<file path="config.mk">
export PLATFORM = ihp-sg13g2
export DESIGN_NAME = dmem_arbiter
export DESIGN_NICKNAME = d
export VERILOG_FILES = /design/src/rtl/dmem_arbiter.sv
export SDC_FILE = /design/constraint.sdc
export NUM_CORES = 1
export LEC_CHECK = 0
export ABC_AREA = 1
export ABC_CLOCK_PERIOD_IN_PS = 1920
export BUFFER_PORTS_ARGS = -buffer_cell sg13g2_buf_2
export CAP_MARGIN = 20
export CORE_MARGIN = 20
export CORE_UTILIZATION = 30
export CTS_BUF_LIST = sg13g2_buf_4 sg13g2_buf_8
export DETAILED_ROUTE_END_ITERATION = 16
export SLEW_MARGIN = 30
export SYNTH_ARGS = -nofsm -noshare
export SYNTH_HDL_FRONTEND = slang
export SYNTH_SLANG_ARGS = --single-unit
</file>
<file path="constraint.sdc">
create_clock -name clk -period 1.92 [get_ports clk]
set_input_delay 0.192 -clock clk [delete_from_list [all_inputs] [get_ports clk]]
set_output_delay 0.192 -clock clk [all_outputs]
set_load 0.005 [all_outputs]
</file>
<file path="src/rtl/dmem_arbiter.sv">
// Data-memory arbiter: CPU and DMA requesters share one memory port with a
// bounded CPU burst under DMA contention, plus a 256-cycle whole-memory clear.
module dmem_arbiter #(
  parameter int unsigned CPU_BURST = 4
) (
  input  logic       clk,
  input  logic       rst,
  input  logic       cpu_req,
  input  logic       cpu_we,
  input  logic [7:0] cpu_addr,
  input  logic [7:0] cpu_wdata,
  output logic       cpu_gnt,
  output logic [7:0] cpu_rdata,
  output logic       cpu_valid,
  input  logic       dma_req,
  input  logic       dma_we,
  input  logic [7:0] dma_addr,
  input  logic [7:0] dma_wdata,
  output logic       dma_gnt,
  output logic [7:0] dma_rdata,
  output logic       dma_valid,
  input  logic       clr_start,
  output logic       clr_busy,
  output logic       mem_en,
  output logic [7:0] mem_addr,
  output logic [7:0] mem_wdata,
  input  logic [7:0] mem_rdata
);

  localparam int unsigned SCW = $clog2(CPU_BURST + 1);

  localparam logic [1:0] ST_IDLE  = 2'd0;
  localparam logic [1:0] ST_SERVE = 2'd1;
  localparam logic [1:0] ST_CLEAR = 2'd2;

  logic [1:0]     r_state, w_state_nxt;
  logic           r_cpu_gnt, w_cpu_gnt_nxt;
  logic           r_dma_gnt, w_dma_gnt_nxt;
  logic           r_cpu_valid, r_dma_valid;
  logic [7:0]     r_cpu_rdata, r_dma_rdata;
  logic           r_clr_busy, w_clr_busy_nxt;
  logic [7:0]     r_clr_cnt, w_clr_cnt_nxt;
  logic           r_mem_en, w_mem_en_nxt;
  logic [7:0]     r_mem_addr, w_mem_addr_nxt;
  logic [7:0]     r_mem_wdata, w_mem_wdata_nxt;
  logic [SCW-1:0] r_starve_cnt, w_starve_cnt_nxt;

  logic w_in_clear, w_clr_go, w_starved;
  logic w_cpu_elig, w_dma_elig;
  logic w_gnt_cpu, w_gnt_dma;
  logic w_cpu_rd_ret, w_dma_rd_ret;

  assign w_in_clear = (r_state == ST_CLEAR);
  assign w_clr_go   = clr_start & ~w_in_clear;
  assign w_starved  = (r_starve_cnt == SCW'(CPU_BURST));

  // A port granted this cycle sits out the next edge.
  assign w_cpu_elig = cpu_req & ~r_cpu_gnt;
  assign w_dma_elig = dma_req & ~r_dma_gnt;

  // A non-starved DMA only wins when the CPU is not requesting at all; a CPU
  // sitting out its back-to-back edge leaves an idle slot instead, which keeps
  // the CPU burst intact until the starvation flag forces a DMA turn.
  assign w_gnt_dma = ~w_in_clear & ~clr_start & w_dma_elig & (w_starved | ~cpu_req);
  assign w_gnt_cpu = ~w_in_clear & ~clr_start & w_cpu_elig & ~w_gnt_dma;

  // Read data returns one edge after a read grant, even if a clear starts then.
  assign w_cpu_rd_ret = r_cpu_gnt & ~r_mem_en;
  assign w_dma_rd_ret = r_dma_gnt & ~r_mem_en;

  always_comb begin
    w_state_nxt     = r_state;
    w_cpu_gnt_nxt   = 1'b0;
    w_dma_gnt_nxt   = 1'b0;
    w_clr_busy_nxt  = r_clr_busy;
    w_clr_cnt_nxt   = r_clr_cnt;
    w_mem_en_nxt    = 1'b0;
    w_mem_addr_nxt  = r_mem_addr;
    w_mem_wdata_nxt = r_mem_wdata;
    if (w_in_clear) begin
      w_mem_wdata_nxt = 8'h00;
      if (r_clr_cnt == 8'hFF) begin
        w_state_nxt    = ST_IDLE;
        w_clr_busy_nxt = 1'b0;
        w_clr_cnt_nxt  = 8'h00;
      end else begin
        w_clr_cnt_nxt  = r_clr_cnt + 8'h01;
        w_mem_addr_nxt = r_clr_cnt + 8'h01;
        w_mem_en_nxt   = 1'b1;
      end
    end else if (w_clr_go) begin
      w_state_nxt     = ST_CLEAR;
      w_clr_busy_nxt  = 1'b1;
      w_clr_cnt_nxt   = 8'h00;
      w_mem_addr_nxt  = 8'h00;
      w_mem_wdata_nxt = 8'h00;
      w_mem_en_nxt    = 1'b1;
    end else if (w_gnt_dma) begin
      w_state_nxt     = ST_SERVE;
      w_dma_gnt_nxt   = 1'b1;
      w_mem_addr_nxt  = dma_addr;
      w_mem_wdata_nxt = dma_wdata;
      w_mem_en_nxt    = dma_we;
    end else if (w_gnt_cpu) begin
      w_state_nxt     = ST_SERVE;
      w_cpu_gnt_nxt   = 1'b1;
      w_mem_addr_nxt  = cpu_addr;
      w_mem_wdata_nxt = cpu_wdata;
      w_mem_en_nxt    = cpu_we;
    end else begin
      w_state_nxt = ST_IDLE;
    end
  end

  always_comb begin
    w_starve_cnt_nxt = r_starve_cnt;
    if (w_gnt_dma || !dma_req) begin
      w_starve_cnt_nxt = '0;
    end else if (w_gnt_cpu && !w_starved) begin
      w_starve_cnt_nxt = r_starve_cnt + SCW'(1);
    end
  end

  always_ff @(posedge clk or posedge rst) begin
    if (rst) begin
      r_state      <= ST_IDLE;
      r_cpu_gnt    <= 1'b0;
      r_dma_gnt    <= 1'b0;
      r_cpu_valid  <= 1'b0;
      r_dma_valid  <= 1'b0;
      r_cpu_rdata  <= 8'h00;
      r_dma_rdata  <= 8'h00;
      r_clr_busy   <= 1'b0;
      r_clr_cnt    <= 8'h00;
      r_mem_en     <= 1'b0;
      r_mem_addr   <= 8'h00;
      r_mem_wdata  <= 8'h00;
      r_starve_cnt <= '0;
    end else begin
      r_state      <= w_state_nxt;
      r_cpu_gnt    <= w_cpu_gnt_nxt;
      r_dma_gnt    <= w_dma_gnt_nxt;
      r_cpu_valid  <= w_cpu_rd_ret;
      r_dma_valid  <= w_dma_rd_ret;
      if (w_cpu_rd_ret) r_cpu_rdata <= mem_rdata;
      if (w_dma_rd_ret) r_dma_rdata <= mem_rdata;
      r_clr_busy   <= w_clr_busy_nxt;
      r_clr_cnt    <= w_clr_cnt_nxt;
      r_mem_en     <= w_mem_en_nxt;
      r_mem_addr   <= w_mem_addr_nxt;
      r_mem_wdata  <= w_mem_wdata_nxt;
      r_starve_cnt <= w_starve_cnt_nxt;
    end
  end

  assign cpu_gnt   = r_cpu_gnt;
  assign dma_gnt   = r_dma_gnt;
  assign cpu_valid = r_cpu_valid;
  assign dma_valid = r_dma_valid;
  assign cpu_rdata = r_cpu_rdata;
  assign dma_rdata = r_dma_rdata;
  assign clr_busy  = r_clr_busy;
  assign mem_en    = r_mem_en;
  assign mem_addr  = r_mem_addr;
  assign mem_wdata = r_mem_wdata;

endmodule

</file>
* Word level (Yosys, flattened, before mapping)
Cells that the tools add are included.
Operators by class: muxes and demuxes 34, add/sub/neg operators 2, equality and inequality tests 5, reductions and logical operators 9, bitwise gates (word level) 18
Operators with widths (number):
- 2-to-1 mux 8 bit | 12
- 2-to-1 mux 1 bit | 17
- bitwise AND 1 bit | 10
- adder 8 x 1 -> 8 bit (second input constant) | 1
- == test 8 bit (second input constant) | 1
- NOT 1 bit | 7
- 2-to-1 mux 2 bit | 3
- 2-to-1 mux 3 bit | 2
- AND reduction 2 bit | 2
- nonzero test 2 bit | 2
- nonzero test 4 bit | 1
- adder 3 x 1 -> 3 bit (second input constant) | 1
- == test 3 bit (second input constant) | 1
- == test 2 bit (second input constant) | 1
- zero test 1 bit | 2
- inequality test 2 x 1 -> 1 bit (second input constant) | 1
- inequality test 2 bit (second input constant) | 1
- logical AND 1 bit | 1
- logical OR 1 bit | 1
- bitwise OR 1 bit | 1
Storage, ports and cells: flip-flop bits (word level) 51, word-level logic and storage cells 81, output and inout bits 38, bits of input ports 47

* Longest topological paths before layout
Gate-level depths: netlist (run 1).
depth after elaboration 11, mapped depth 12, depth with buffers taken out 10

* Worst setup path before layout (run 1)
No wires, ideal clock.
kind in2reg, start input clr_start, end register r_mem_addr[6] (netlist: mem_addr[6]), library setup time 0.117 ns, cell stages on the path 10, path slack 0.844 ns, data arrival time 0.958 ns, path buffers 2, path through nand2b_2 > buf_8 > inv_8 > nand3_1 > nand3_1 > buf_8 > nand2_2 > inv_4 > nand2_1 > nand2_1
On the way: cells in the longest elaborated chain, start to end 8, elaborated cells between the ends (all ways) 13, those cells by class mux (3); bitwise (8); reduce/logical (2)
RTL lines:
- start, declared | RTL line 22 | input logic clr_start,
- NOT 1 bit | RTL line 64, 65
- bitwise AND 1 bit | RTL line 64, 65
- bitwise AND 1 bit (2 in a row) | RTL line 64 | assign w_gnt_dma = ~w_in_clear & ~clr_start & w_dma_elig & (w_starved | ~cpu_req);
- NOT 1 bit | RTL line 65 | assign w_gnt_cpu = ~w_in_clear & ~clr_start & w_cpu_elig & ~w_gnt_dma;
- bitwise AND 1 bit | RTL line 65
- nonzero test 4 bit (no line)
- AND reduction 2 bit (no line)
- end signal, assigned | RTL line 150 | r_mem_addr <= w_mem_addr_nxt;
- end, declared | RTL line 44 | logic [7:0] r_mem_addr, w_mem_addr_nxt;
Several ways; a longest one is shown, not always the timed one. A chain may end at the register's enable or synchronous reset.

* Final worst setup path (run 1)
start register r_state[0], end register r_mem_wdata[2] (netlist: mem_wdata[2])
On the way: cells in the longest elaborated chain, start to end 8, elaborated cells between the ends (all ways) 13, those cells by class eq/ne (1); mux (3); bitwise (8); reduce/logical (1)
RTL lines:
- start, declared | RTL line 36 | logic [1:0] r_state, w_state_nxt;
- start signal, assigned | RTL line 140 | r_state <= w_state_nxt;
- == test 2 bit (*) | RTL line 53 | assign w_in_clear = (r_state == ST_CLEAR);
- NOT 1 bit | RTL line 54, 64, 65
- bitwise AND 1 bit | RTL line 64, 65
- bitwise AND 1 bit (2 in a row) | RTL line 64
- 2-to-1 mux 8 bit / NOT 1 bit (equally long branches) | RTL line 98, 65
- 2-to-1 mux 8 bit / bitwise AND 1 bit (equally long branches) | RTL line 91, 65
- 2-to-1 mux 8 bit / nonzero test 4 bit (equally long branches)
- end signal, assigned | RTL line 151 | r_mem_wdata <= w_mem_wdata_nxt;
- end, declared | RTL line 45 | logic [7:0] r_mem_wdata, w_mem_wdata_nxt;
Every way passes the cells marked *; elsewhere a longest branch is shown, timed or not.

==> results of run 1 <==
## stage by stage
stage               setup WS, ps  std cells   util  power (mW)  hold slack [ps]
floorplan                    628        275      -        1.98              272
global placement             514        371  0.366        2.17              278
detailed placement           448        371  0.366        2.19              280
CTS                          473        385  0.377        2.60              136
global route                 303        385  0.377        2.69              124
finish                       477        385  0.377        2.57              143
## synthesized netlist by cell type, drive strengths merged
cell type  instances
and2               9
inv               33
nand2b             3
nor2b              3
a21oi             19
buf                9
o21ai             16
nand2             64
nand3b             1
dfrbpq            51
nand4              1
a22oi              1
nand3             36
nor3               6
nor2              23
## layout make-up
cell class,count,area [sq um],share of cell area
Timing Repair Buffer,105,914,0.172
Multi-Input combinational cell,182,1530,0.288
Clock buffer,9,131,0.0246
Clock inverter,5,27.2,0.00513
Sequential cell,51,2500,0.471
Inverter,33,205,0.0387
## routing by layer
| layer | up-vias | track usage | routed length (microns) |
|---|---|---|---|
| Metal1 | 1151 | - | - |
| Metal2 | 953 | 0.123 | 4860 |
| Metal3 | 33 | 0.0821 | 4460 |
| Metal4 | 6 | 0 | 154 |
| Metal5 | - | 0 | 33 |
## power by group through the flow
stage          clock network (mW)  logic [mW]  registers (mW)
2_1_floorplan                   0       0.247            1.73
3_3_place_gp                    0       0.436            1.74
3_5_place_dp                    0       0.449            1.74
4_1_cts                     0.426       0.452            1.72
5_1_grt                     0.459       0.503            1.73
6_report                    0.408       0.445            1.72
## tightest hold or removal path, cell delays in order
cell	delay, ps
buf_2	60
inv_1	40
a21oi_1	50
## cell families (layout without fill, tap and decap cells)
| family | after synthesis | count (layout) | share of synthesized area |
|---|---|---|---|
| and+or+nand+nor | 146 | 146 | 0.275 |
| DFF | 51 | 51 | 0.574 |
| buffers and inverters | 42 | 152 | 0.0758 |
| AOI/OAI and AO/OA | 36 | 36 | 0.0754 |
## sequential cells by signal (all words and copies together) (netlist names)
register,count
clr_busy,1
dma_rdata,8
r_state,2
cpu_gnt,1
mem_wdata,8
r_starve_cnt,3
r_clr_cnt,8
cpu_valid,1
dma_gnt,1
mem_addr,8
mem_en,1
dma_valid,1
cpu_rdata,8
## worst paths after layout
| path | cells past startpoint | endpoint | from | slack [ps] |
|---|---|---|---|---|
| hold reg to reg | 2 | dma_rdata[5]$_DFFE_PP0P_ | dma_rdata[5]$_DFFE_PP0P_ | 290 |
| min in group asynchronous | 2 | cpu_valid$_DFF_PP0_ | rst | 250 |
| hold / removal | 3 | cpu_rdata[3]$_DFFE_PP0P_ | mem_rdata[3] | 140 |
| setup reg to reg | 10 | mem_wdata[2]$_DFFE_PP0P_ | r_state[0]$_DFFE_PP0P_ | 480 |
| setup / recovery | 10 | mem_wdata[2]$_DFFE_PP0P_ | r_state[0]$_DFFE_PP0P_ | 480 |
| max in group asynchronous | 4 | r_state[0]$_DFFE_PP0P_ | rst | 1120 |
==> impl_metrics.toml, run 1 <==
[status]
status = "finished, final reports clean"

[worst_setup_path]
cp_max_fo = 8
critPathKind = "reg -> reg"
end_kind = "flop"
critPathMostFrequentCell = "buf_1"
critPathRequiredTime_ps = 2030
worstPathArrival_ps = 1550
slowest_delay_ps = 210
critPathTopFamily = "simple AND/OR/NAND/NOR gates"
crit_buf_inv = 3
worstPathCellList = "inv_2 > nand2_2 > nand2b_2 > nor3_2 > nand2_1 > nand3_1 > buf_1 > buf_1 > nor2_1 > a21oi_1"
cp_slowest_cell = "nand3_1"
cp-start-kind = "flop"

[pwr]
combinationalPowerShare = 0.173
p_sw_uw = 537
sequentialPowerShare = 0.668
power.leakage_nw = 567
p_per_area_nw_per_um2 = 485
swShare = 0.209
clkPwrFrac = 0.159
ir_drop_uv = 5510
p_int_mw = 2.03

[floorplanning]
io_pins = 85
dieHeight_microns = 160
rows = 31
start_util = 0.310
tap_cells = 0
core-area_sq_um = 14100
die-area_sq_um = 25800
die_x_microns = 160

[sta]
tightest_slew_ps = 299
tns_ps = 0
setup_viol = 0
slew_headroom = 0.881
finalHoldViolCount = 0
grt_setup_unrepaired = "false"
min_period_ps = 1440
min_period_over_period = 0.752
final.setup_skew_ps = 6.87
slew_violations = 0
max_freq_mhz = 693
drv_fanout = 0

[cts]
cts_sinks = 51
cts.clk_slew.worst_paths_ps = 50
cts_htree_levels = 3
clk_latency_ps = 230
root_buffer = "buf_4"
cts_setup_buffers = 0
cts_made_buffers = 9
cts_tree = "done"
cts_resized = 0
hold_buffers = 0
clockBufferDepth = 2

[placement]
dpl.hpwl_mm = 7.95
dpl_cell_area_sq_um = 5140
gp_congestion = 0.584
portBuffers = 84

[layout]
diodes = 0
final_nets = 429
final_common_cell = "buf_2"
fill_cells = 944
final_layout_size_suffix_gt1_frac = 0.265
final_area_sq_um = 5300
syn2layout_area_growth_pct = 21.8
layout_common_cells = "buf_2, nand2_1, dfrbpq_1"

[global_routing]
grt_util_all_layers = 0.0500
grt_pass1_wl_mm = 14.4
antenna_found_initial = 0
grt_max_degree = 9
grt_overflow = 0
grt_pass1_vias = 2280

[route]
first_iter_violations = 55
vias_per_cell = 5.57
routed_wl_mm = 9.51
drtPass1Iterations = 4
final_antenna_net_count = 0
num_vias = 2143
wl_per_cell_microns = 24.7
drc_errors = 0

[synthesis]
synth_area_leaders = "dfrbpq_1, nand2_1, nand3_1, a21oi_1, nor2_1"
synthesis.instances = 275
synth_top_cell_area_share = 0.574
yosys_warnings = 1
yosys.area.top_type = "dfrbpq_1"
synth_area_sq_um = 4350
ys_seq_elements = 51
synthesis.nets = 322
seq_area_frac_synth = 0.574
ys_types = 24
avgSynthCellArea_sq_um = 15.8

[flow_run]
maxCapViolations = 0

[hold_path]
hp-class = "in -> reg"
No activity file was read; power rests on OpenSTA's default activity.
==> run 2, diff against run 1 <==
ABC_CLOCK_PERIOD_IN_PS = 1200   (was 1920)
clock period = 1.2 ns   (was 1.92 ns; I/O delays follow)
==> run 2 against run 1 <==
Compared with the run above: final cell count up 4.7%; die area unchanged; setup slack lost 420 ps; combinational power grew 68%; global-route usage rose by 0.061 points; largest power group unchanged; clock skew is 1.1 ps lower; critical path depth unchanged; sequential cell count unchanged; register-to-register slack got worse by 420 ps; count of clock-buffer cells in the layout stayed put.
==> impl_metrics.toml, run 2 (same netlist as run 1, synthesis figures left out) <==
[status]
status = "finished, final reports clean"

[worst_setup_path]
reg2reg_depth = 10
cp_max_fo = 4
slowest_delay_ps = 190
critPathTopFamily = "simple AND/OR/NAND/NOR gates"
r2r_end = "mem_addr[7]$_DFFE_PP0P_"
worstPathCellList = "inv_2 > nand2_2 > nand2b_2 > nor3_2 > nand2_2 > nand3_1 > nand2_2 > buf_1 > nand2b_2 > nor2b_1"
end_kind = "flop"
rrSetupSlack_ps = 50
critPathKind = "reg -> reg"
r2r-start = "r_state[0]$_DFFE_PP0P_"
cp_slowest_cell = "dfrbpq_1"
cp-start-kind = "flop"
critPathMostFrequentCell = "nand2_2"
worstPathArrival_ps = 1260
crit_buf_inv = 2
critPathRequiredTime_ps = 1310

[route]
route.metal3.wl_mm = 4.34
num_vias = 2177
wl_per_cell_microns = 24.1
final_antenna_net_count = 0
routed_wl_mm = 9.70
drtPass1Iterations = 4
metal4_length_microns = 66
metal2Wirelength_mm = 5.29
first_iter_violations = 54
drc_errors = 0
vias_per_cell = 5.40

[global_routing]
antenna_found_initial = 0
grt_util_all_layers = 0.0506
grt_max_degree = 9
grt_pass1_wl_mm = 14.6
grt_overflow = 0
grt_pass1_vias = 2269

[cts]
cts_sinks = 51
cts_htree_levels = 3
cts_made_buffers = 9
clk_latency_ps = 230
cts.clk_slew.worst_paths_ps = 50
root_buffer = "buf_4"
clockBufferDepth = 2
cts_tree = "done"

[sta]
max_freq_mhz = 872
tns_ps = 0
min_period_ps = 1150
tightest_slew_ps = 229
finalHoldViolCount = 0
setup_viol = 0
slew_headroom = 0.909
min_period_over_period = 0.955
drv_fanout = 0
grt_setup_unrepaired = "true"
final.setup_skew_ps = 5.76
slew_violations = 0

[layout]
final_nets = 447
final_util = 0.392
diodes = 0
layout_common_cells = "buf_2, nand2_1, dfrbpq_1"
fin_cells = 403
syn2layout_area_growth_pct = 26.5
final_common_cell = "buf_2"
final_layout_size_suffix_gt1_frac = 0.283

[placement]
portBuffers = 84
dpl.hpwl_mm = 7.90
dp_cells = 383
gp_congestion = 0.574

[pwr]
p_sw_uw = 882
swShare = 0.212
sequentialPowerShare = 0.663
p_int_mw = 3.27
ir_drop_uv = 13500
p_per_area_nw_per_um2 = 754
combinationalPowerShare = 0.180
power.leakage_nw = 559
clkPwrFrac = 0.158
total_power_mw = 4.15

[hold_path]
hold_depth = 3
worstHoldStart = "mem_rdata[2]"
min_to = "cpu_rdata[2]$_DFFE_PP0P_"
hp-class = "in -> reg"

[floorplanning]
die-area_sq_um = 25800
tap_cells = 0
die_x_microns = 160
dieHeight_microns = 160
io_pins = 85
rows = 31
start_util = 0.310
core-area_sq_um = 14100

[flow_run]
maxCapViolations = 0
## run 2: power by group through the flow
| stage | Combinational, mW | Sequential, mW | Clock, mW |
|---|---|---|---|
| after floorplan | 0.396 | 2.76 | 0 |
| after global placement | 0.719 | 2.78 | 0 |
| after detailed placement | 0.738 | 2.78 | 0 |
| after CTS | 0.741 | 2.75 | 0.682 |
| after global routing | 0.845 | 2.78 | 0.750 |
| final | 0.746 | 2.75 | 0.655 |
## run 2: layout make-up
cell class,count,area [sq um]
fillers,921,8550
inverters,33,207
multi-input cells,182,1550
clock inverters,5,27.2
clock buffers,9,131
repair buffers,123,1100
flip-flops and latches,51,2500
## run 2: worst max-delay path by stage
stage / end / cells after the start / slack [ps] / from
detailed placement: mem_wdata[6]$_DFFE_PP0P_ / 9 / 5 / clr_start
finish: mem_addr[7]$_DFFE_PP0P_ / 10 / 50 / r_state[0]$_DFFE_PP0P_
CTS: mem_wdata[6]$_DFFE_PP0P_ / 10 / 10 / r_state[0]$_DFFE_PP0P_
global route: mem_wdata[1]$_DFFE_PP0P_ / 11 / -50 / r_state[0]$_DFFE_PP0P_
global placement: mem_wdata[2]$_DFFE_PP0P_ / 9 / 60 / clr_start
floorplan: mem_addr[6]$_DFFE_PP0P_ / 12 / 130 / r_state[0]$_DFFE_PP0P_
## run 2: per-stage QoR
step / hold slack [ps] / worst slack, ps / cell area [sq um]
floorplan: 234 / 129 / 4360
global placement: 278 / 61.8 / 5280
detailed placement: 280 / 4.53 / 5280
CTS: 60.7 / 13.6 / 5440
global route: 53.2 / -49.5 / 5510
finish: 72.0 / 53.5 / 5510
## run 2: routing by layer
metal	share of wire	vias up	global-route usage
Metal1	-	1176	-
Metal5	0	-	0
Metal3	0.45	16	0.0841
Metal2	0.55	985	0.123
Metal4	0.0068	0	0
## run 2: timing repair
action / CTS / global route
endpoints found under the setup margin: 0 / 17
resized for setup: 0 / 6
setup buffers: 0 / 6
hold buffers: 0 / 0
## run 2: worst reg2reg max path: cells and delay by family (launching register included)
family / cells / stage delay [ps]
DFF: 1 / 190
and+or+nand+nor: 8 / 710
buffers and inverters: 2 / 140
==> run 3, diff against run 2 <==
==> constraint.sdc (replaced) <==
create_clock -name clk -period 1.2 [get_ports clk]
set_input_delay 0.24 -clock clk [delete_from_list [all_inputs] [get_ports clk]]
set_output_delay 0.24 -clock clk [all_outputs]
set_load 0.005 [all_outputs]
==> run 3 against run 2 <==
Compared with the run above: setup slack got worse by 12 ps; worst hold slack improved by 110 ps; sequential power about the same; non-clock buffer count is 3 higher; core utilization rose by 0.83 points; combinational power is 3.5% higher; largest cell class unchanged.
==> impl_metrics.toml, run 3 (same netlist as run 1, synthesis figures left out) <==
[status]
status = "finished, final reports clean"

[layout]
fill_cells = 924
syn2layout_area_growth_pct = 29.2
layout_common_cells = "buf_2, nand2_1, dfrbpq_1"
final_layout_size_suffix_gt1_frac = 0.318
final_common_cell = "buf_2"
diodes = 0
final_nets = 450

[hold_path]
hold_depth = 3
hp-class = "in -> reg"
worstHoldStart = "mem_rdata[5]"
min_to = "cpu_rdata[5]$_DFFE_PP0P_"

[sta]
slew_violations = 0
setup_viol = 0
finalHoldViolCount = 0
min_period_ps = 1160
tns_ps = 0
min_period_over_period = 0.965
drv_fanout = 0
tightest_slew_ps = 186
final.setup_skew_ps = 8.89
slew_headroom = 0.926
max_freq_mhz = 863
worst_slack_ps = 41.7
grt_setup_unrepaired = "true"

[route]
drc_errors = 0
metal2Wirelength_mm = 5.31
routed_wl_mm = 9.75
drtPass1Iterations = 4
vias_per_cell = 5.25
metal4_length_microns = 40
wl_per_cell_microns = 24.0
route.metal3.wl_mm = 4.40
first_iter_violations = 93
num_vias = 2133
final_antenna_net_count = 0

[worst_setup_path]
worstPathArrival_ps = 1280
critPathKind = "reg -> reg"
slowest_delay_ps = 200
rrSetupSlack_ps = 40
end_kind = "flop"
cp_slowest_cell = "dfrbpq_2"
reg2reg_depth = 10
cp_max_fo = 7
critPathRequiredTime_ps = 1320
r2r-start = "r_clr_cnt[1]$_DFFE_PP0P_"
worstPathCellList = "nand2_2 > nor3_2 > nand3_1 > nor2b_1 > nand3_1 > nand2_2 > buf_8 > inv_8 > nand2_1 > nand2_1"
cp-start-kind = "flop"
r2r_end = "mem_addr[0]$_DFFE_PP0P_"

[floorplanning]
start_util = 0.310
dieHeight_microns = 160
tap_cells = 0
die_x_microns = 160
rows = 31
io_pins = 85
die-area_sq_um = 25800
core-area_sq_um = 14100

[pwr]
clkPwrFrac = 0.157
power.leakage_nw = 552
sequentialPowerShare = 0.659
p_int_mw = 3.30
p_sw_uw = 902
combinationalPowerShare = 0.184
ir_drop_uv = 8800
swShare = 0.215
p_per_area_nw_per_um2 = 746

[cts]
clockBufferDepth = 2
cts_tree = "done"
cts_htree_levels = 3
cts_made_buffers = 9
cts.clk_slew.worst_paths_ps = 50
cts_sinks = 51
clk_latency_ps = 240
root_buffer = "buf_4"

[global_routing]
grt_max_degree = 9
grt_pass1_wl_mm = 14.7
grt_util_all_layers = 0.0512
grt_overflow = 0
antenna_found_initial = 0
grt_pass1_vias = 2273

[flow_run]
maxCapViolations = 0

[placement]
post-place-ws_ps = -90.7
dpl.hpwl_mm = 7.95
portBuffers = 84
gp_congestion = 0.563
## run 3: changes by cell type in the layout (fill, tap and decap cells not counted), moves of 2 or more
cell      previous run  this run
nand2_2              4         9
dfrbpq_2             0         2
dfrbpq_1            51        49
buf_8                2         5
buf_1               32        30
nand2_1             60        55
buf_2               87        89
## run 3: worst max-delay path, delay by kind of cell (launching register included)
kind | cells | cell delay [ps]
buffers and inverters | 2 | 130
and+or+nand+nor | 8 | 710
DFF | 1 | 200
## run 3: layout make-up
cell class	count	area, sq um	area share
timing repair buffer	126	1170	0.208
sequential	51	2500	0.445
clock buffer	9	131	0.0232
multi-input combinational	182	1580	0.280
clock inverter	5	27.2	0.00484
inverter	33	216	0.0384
## run 3: power by group through the flow
stage | sequential (mW) | combinational, mW | clock [mW]
floorplan | 2.76 | 0.396 | 0
global placement | 2.78 | 0.712 | 0
detailed placement | 2.78 | 0.725 | 0
CTS | 2.75 | 0.732 | 0.687
global route | 2.78 | 0.876 | 0.763
finish | 2.77 | 0.772 | 0.661
## run 3: through the flow
step	power, mW	std cells	area (sq um)	utilization	hold slack, ps
finish	4.20	406	5620	0.400	186
global route	4.42	406	5620	0.400	167
CTS	4.17	400	5520	0.392	175
detailed placement	3.51	386	5360	0.381	280
global placement	3.50	386	5360	0.381	278
floorplan	3.16	275	4360	-	272
## run 3: timing repair
action                                  in CTS  in global routing
endpoints found under the setup margin       0                 20
resized for setup                            0                 15
setup buffers                                0                  6
hold buffers                                 0                  0
## run 3: layer usage
layer / up-vias / global-route usage / part of all wire
Metal1: 1191 / - / -
Metal3: 12 / 0.0842 / 0.45
Metal4: 0 / 0 / 0.0041
Metal2: 930 / 0.125 / 0.54
Metal5: - / 0 / 0
## run 3: worst max path at each step
stage / to / from
after CTS: mem_en$_DFF_PP0_ / r_clr_cnt[0]$_DFFE_PP0P_
after detailed placement: r_starve_cnt[2]$_DFFE_PP0P_ / clr_start
after floorplan: mem_addr[6]$_DFFE_PP0P_ / clr_start
after global placement: r_starve_cnt[2]$_DFFE_PP0P_ / clr_start
final: mem_addr[0]$_DFFE_PP0P_ / r_clr_cnt[1]$_DFFE_PP0P_
after global routing: mem_addr[0]$_DFFE_PP0P_ / r_clr_cnt[1]$_DFFE_PP0P_
